$ cat config.mk
export PLATFORM = asap7
export DESIGN_NAME = key_scan_encoder
export DESIGN_NICKNAME = d
export VERILOG_FILES = /design/src/rtl/key_scan_encoder.sv
export SDC_FILE = /design/constraint.sdc
export NUM_CORES = 1
export LEC_CHECK = 0
export BUFFER_PORTS_ARGS = -buffer_cell BUFx2_ASAP7_75t_R
export CAP_MARGIN = 20
export CORE_AREA = 1.5 1.5 10 10.2
export CORNER = BC
export DETAILED_ROUTE_END_ITERATION = 8
export DIE_AREA = 0 0 11.5 11.7
export PLACE_DENSITY = 0.65
export SLEW_MARGIN = 10
export SYNTH_ARGS = -nofsm -noshare
export SYNTH_HDL_FRONTEND = slang
export SYNTH_SLANG_ARGS = --single-unit
$ cat constraint.sdc
# times in ps, capacitances in fF
create_clock -name clk -period 219 [get_ports clk]
set_clock_uncertainty 15 [all_clocks]
set_input_delay 0 -clock clk [delete_from_list [all_inputs] [get_ports clk]]
set_output_delay 0 -clock clk [all_outputs]
set_load 2 [all_outputs]
$ cat src/rtl/key_scan_encoder.sv
// Debounced 8-key scanner: synchronizes active-low key lines, accepts the lowest pressed key.
// Optional auto-repeat while held is enabled by defining KEY_SCAN_REPEAT_EN.
module key_scan_encoder #(
  parameter int unsigned DB_CYCLES     = 1000,
  parameter int unsigned REPEAT_CYCLES = 50000
) (
  input  logic       clk,
  input  logic       rst,
  input  logic [7:0] key_n,
  output logic [2:0] code,
  output logic       valid,
  output logic       press,
  output logic       multi
);

  localparam int unsigned CNT_W   = 16;
  localparam logic [CNT_W-1:0] DB_LAST = CNT_W'(DB_CYCLES - 1);

  if (DB_CYCLES < 2 || DB_CYCLES > 65535 || REPEAT_CYCLES < 2 || REPEAT_CYCLES > 65536)
  begin : g_param_check
    $error("key_scan_encoder: DB_CYCLES or REPEAT_CYCLES out of range");
  end

  typedef enum logic [1:0] {
    IDLE    = 2'd0,
    DB_DOWN = 2'd1,
    HELD    = 2'd2,
    DB_UP   = 2'd3
  } state_t;

  state_t           state_q, state_d;
  logic [7:0]       sync1_q, sync1_d;
  logic [7:0]       ks_q, ks_d;
  logic [CNT_W-1:0] cnt_q, cnt_d;
  logic [2:0]       pend_q, pend_d;
  logic [2:0]       code_q, code_d;
  logic             valid_q, valid_d;
  logic             press_q, press_d;
  logic             multi_q, multi_d;
`ifdef KEY_SCAN_REPEAT_EN
  localparam logic [CNT_W-1:0] RP_LAST = CNT_W'(REPEAT_CYCLES - 1);
  logic [CNT_W-1:0] rpt_q, rpt_d;
`endif

  logic [2:0] cand;
  logic [3:0] zero_cnt;

  // Lowest pressed key and number of pressed keys in the synchronized sample.
  always_comb begin
    cand     = 3'd0;
    zero_cnt = 4'd0;
    for (int i = 7; i >= 0; i--) begin
      if (!ks_q[i]) cand = 3'(i);
      zero_cnt = zero_cnt + {3'b000, ~ks_q[i]};
    end
  end

  always_comb begin
    sync1_d = key_n;
    ks_d    = sync1_q;
    state_d = state_q;
    cnt_d   = cnt_q;
    pend_d  = pend_q;
    code_d  = code_q;
    valid_d = valid_q;
    press_d = 1'b0;
    multi_d = multi_q;
`ifdef KEY_SCAN_REPEAT_EN
    rpt_d   = rpt_q;
`endif
    unique case (state_q)
      IDLE: begin
        if (ks_q != 8'hFF) begin
          pend_d  = cand;
          cnt_d   = '0;
          state_d = DB_DOWN;
        end
      end
      DB_DOWN: begin
        if (ks_q == 8'hFF) begin
          state_d = IDLE;
        end else if (cand != pend_q) begin
          pend_d = cand;
          cnt_d  = '0;
        end else if (cnt_q == DB_LAST) begin
          state_d = HELD;
          code_d  = pend_q;
          valid_d = 1'b1;
          press_d = 1'b1;
          multi_d = (zero_cnt > 4'd1);
`ifdef KEY_SCAN_REPEAT_EN
          rpt_d   = '0;
`endif
        end else begin
          cnt_d = cnt_q + CNT_W'(1);
        end
      end
      HELD: begin
        // Only the accepted key's line matters while held.
        if (ks_q[code_q]) begin
          cnt_d   = '0;
          state_d = DB_UP;
        end
`ifdef KEY_SCAN_REPEAT_EN
        else if (rpt_q == RP_LAST) begin
          press_d = 1'b1;
          rpt_d   = '0;
        end else begin
          rpt_d = rpt_q + CNT_W'(1);
        end
`endif
      end
      DB_UP: begin
        if (!ks_q[code_q]) begin
          state_d = HELD;
        end else if (cnt_q == DB_LAST) begin
          state_d = IDLE;
          valid_d = 1'b0;
`ifdef KEY_SCAN_REPEAT_EN
          rpt_d   = '0;
`endif
        end else begin
          cnt_d = cnt_q + CNT_W'(1);
        end
      end
      default: state_d = IDLE;
    endcase
  end

  always_ff @(posedge clk) begin
    if (rst) begin
      sync1_q <= 8'hFF;
      ks_q    <= 8'hFF;
      state_q <= IDLE;
      cnt_q   <= '0;
      pend_q  <= 3'd0;
      code_q  <= 3'd0;
      valid_q <= 1'b0;
      press_q <= 1'b0;
      multi_q <= 1'b0;
`ifdef KEY_SCAN_REPEAT_EN
      rpt_q   <= '0;
`endif
    end else begin
      sync1_q <= sync1_d;
      ks_q    <= ks_d;
      state_q <= state_d;
      cnt_q   <= cnt_d;
      pend_q  <= pend_d;
      code_q  <= code_d;
      valid_q <= valid_d;
      press_q <= press_d;
      multi_q <= multi_d;
`ifdef KEY_SCAN_REPEAT_EN
      rpt_q   <= rpt_d;
`endif
    end
  end

  assign code  = code_q;
  assign valid = valid_q;
  assign press = press_q;
  assign multi = multi_q;

endmodule

==> results.ini <==
[run_status]
status = complete, but fails checks
violations = negative setup slack

[clock_network]
cts_tree = built
cts_sinks = 43
insertion_delay_ps = 41
clk_pin_slew_worst_paths_ps = 30
htreeDepth = 2
clk_path_buf_depth = 2
root_buffer = BUFx2
cts_buffers = 5

[sta]
setup_tns_ps = -305
hold_viol = 0
rsz0062_at_grt = true
setup_slack_ps = -21.8
worstMarginPinSlew_ps = 37.1
min_period_ps = 241
fin_crit_sh = 1.10
holdWs_ps = 4.20
slew_violations = 0
setup_viol_count_final = 25
relSlewSlack = 0.884
max_freq_mhz = 4150

[worst_setup_path]
cp.buffers_inverters = 1
path_cells = OR4x1 > OR4x2 > AND2x4 > AOI21x1 > BUFx6f > OR3x2 > XOR2x1 > AND2x2
worst_ep_required_time_ps = 237
cp-start-kind = flip-flop
r2r_slack_ps = -22
cp_max_fo = 8
cp_slowest_cell = DFFHQNx2
ff2ff_path_depth = 8
slowest_delay_ps = 55
worstSetupPathType = reg2reg
cp.depth = 8
crit_family = simple AND/OR/NAND/NOR gates
crit-reg2reg-launch = ks_q[5]
rr_endpoint = cnt_q[5]
worstSetupStartpoint = ks_q[5]
worstSetupEndpointType = flip-flop
crit_arrival_ps = 259
worstSetupEndpoint = cnt_q[5]

[cells_and_area]
area_growth_pct = 35.0
antenna-diode-count = 0
final_layout_size_suffix_gt1_frac = 0.506
nets = 351

[power_and_ir_drop]
p_leak_uw = 0.0296
powerDensity_nw_per_um2 = 18200
peakVddDrop_mv = 5.90

[job]
max_cap_viol_count = 0

[die]
die_width_um = 11.5
core_area_um2 = 71.0
rows = 31
die_h_um = 11.7
die_area_um2 = 135
initial_core_util = 0.442
ios = 16

[placed_design]
place_congestion = 0.564
dp_hpwl_um = 403
portBuffers = 15
dp_slack_ps = -29.1

[yosys]
syn-cell-area_um2 = 31.4
yosys-top-cells-area = DFFHQNx1 (40%), NAND2x1 (5.9%), OR3x1 (5.3%)
postSynth.asyncResetShare = 0
synth_compound_area_frac = 0.163
yosys.area_share.xor_xnor = 0.0372
yosysWarnings = 1
syn_inst = 240
synth_top_area_frac = 0.400
ys_seq_elements = 43
synth_top_area_cell = DFFHQNx1
syn_nets = 250
syn_area_per_cell_um2 = 0.131
synth_cell_types = 36
synth-simple-area-share = 0.328
synthFlopType = DFFHQNx1
synthAdderAreaFrac = 0
seq_area_frac_synth = 0.400
synth_comb_area_leader = simple AND/OR/NAND/NOR gates

[drt]
wl_m3_um = 305
routedWlPerCell_um = 1.54
drt-m2-wl_um = 251
viasPerCell = 6.02
drcViolationCount = 0
ant_nets = 0
wl_m4_um = 38
routed_wl_um = 624
via_count = 2434
dr.first_iter.drc_count = 49
firstDrtPassIters = 4

[grt]
grt_pass1_wl_mm = 1.06
grt_usage = 0.0592
grt_max_degree = 14
gr-total-overflow = 0
grt_pass1_vias = 2428

[hold_path]
hold_class = in2reg

synthesized netlist by cell type (all sizes together) (4+ instances only):
| cell | count |
|---|---|
| AND3 | 11 |
| OA211 | 8 |
| OAI21 | 8 |
| OR4 | 10 |
| INV | 22 |
| AO21 | 14 |
| NAND2 | 21 |
| BUF | 12 |
| AND2 | 11 |
| DFFHQN | 43 |
| OR3 | 20 |
| XOR2 | 4 |
| OA21 | 6 |
| OR2 | 16 |
| NOR2 | 11 |
worst min-delay path by stage:
| stage | cells after the start | end | start | slack, ps |
|---|---|---|---|---|
| after floorplan | 1 | ks_d[0] | key_n[0] | -10 |
| after global placement | 2 | ks_d[5] | key_n[5] | 1 |
| after detailed placement | 2 | ks_d[6] | key_n[6] | 1 |
| after CTS | 6 | ks_d[5] | key_n[5] | 2 |
| after global routing | 6 | ks_d[2] | key_n[2] | 4 |
| final | 6 | ks_d[1] | key_n[1] | 4 |
tightest hold or removal path: stages:
cell   delay, ps
BUFx2         11
BUFx2         12
BUFx2         12
BUFx2         12
OR2x2         14
BUFx2         12
timing repair:
action	CTS	global route
gates resized for setup	17	1
pin swaps	29	7
hold endpoints to repair	25	0
endpoints found under the setup margin	24	25
hold buffers	35	0
cloned	2	0
setup buffers	8	1
placed cells by master (no fill, tap or decap), types with 2 or more instances in the layout:
cell type | Yosys | final
BUFx2 | 4 | 55
BUFx3 | 3 | 49
DFFHQNx1 | 43 | 38
INVx1 | 22 | 21
NAND2x1 | 21 | 20
OR3x1 | 19 | 19
OR2x2 | 16 | 16
AO21x1 | 14 | 14
AND3x1 | 11 | 11
OR4x1 | 9 | 9
AND2x2 | 10 | 9
NOR2x1 | 10 | 9
OA211x2 | 8 | 8
OAI21x1 | 8 | 8
OA21x2 | 6 | 6
BUFx6f | 5 | 6
DFFHQNx2 | 0 | 5
AND4x1 | 3 | 3
AOI21x1 | 3 | 3
XOR2x2 | 3 | 3
BUFx12 | 0 | 3
XNOR2x1 | 2 | 2
AO32x1 | 2 | 2
AND2x4 | 1 | 2
AO32x2 | 1 | 2
NOR2x2 | 1 | 2
AND5x1 | 3 | 2
NOR3x1 | 2 | 2
report_power, final:
group | internal [uW] | switching [uW] | leakage, uW
Clock | 124 | 101 | 0.000902
Sequential | 312 | 15.3 | 0.00676
Combinational | 120 | 97.8 | 0.0220
flip-flops by register name (all words and copies together) (netlist names):
signal and cells:
press 1, valid 1, state_q 2, ks_d 8, pend_q 3, code 3, cnt_q 16, ks_q 8
multi 1
metrics by stage:
stage                     std cells  power [uW]  cell area, um^2  utilization
after floorplan                 240         461             31.4            -
after global placement          351         506             37.1        0.524
after detailed placement        351         506             37.1        0.524
after CTS                       404         773             42.3        0.596
after global routing            404         789             42.3        0.596
final                           404         770             42.3        0.596
final cells by class:
| cell class | count | area [um^2] |
|---|---|---|
| flip-flops and latches | 43 | 12.6 |
| repair buffers | 105 | 8.81 |
| well taps | 62 | 1.81 |
| fillers | 348 | 28.6 |
| multi-input cells | 164 | 17.1 |
| inverters | 22 | 0.977 |
| clock buffers | 8 | 1.06 |
per-layer routing:
| metal | vias to the layer above | GRT usage | part of all wire |
|---|---|---|---|
| M5 | 2 | 0.0215 | 0.045 |
| M4 | 23 | 0.0161 | 0.061 |
| M1 | 1027 | - | - |
| M7 | - | 0 | 0 |
| M2 | 1287 | 0.124 | 0.40 |
| M3 | 95 | 0.125 | 0.49 |
| M6 | 0 | 0 | 0 |
cells by family after synthesis:
logic type | Yosys count
buffers and inverters | 34
flip-flops | 43
AND/OR/NAND/NOR | 110
XOR/XNOR | 7
AO/OA/AOI/OAI | 46
Power figures use the tool's default switching activity.
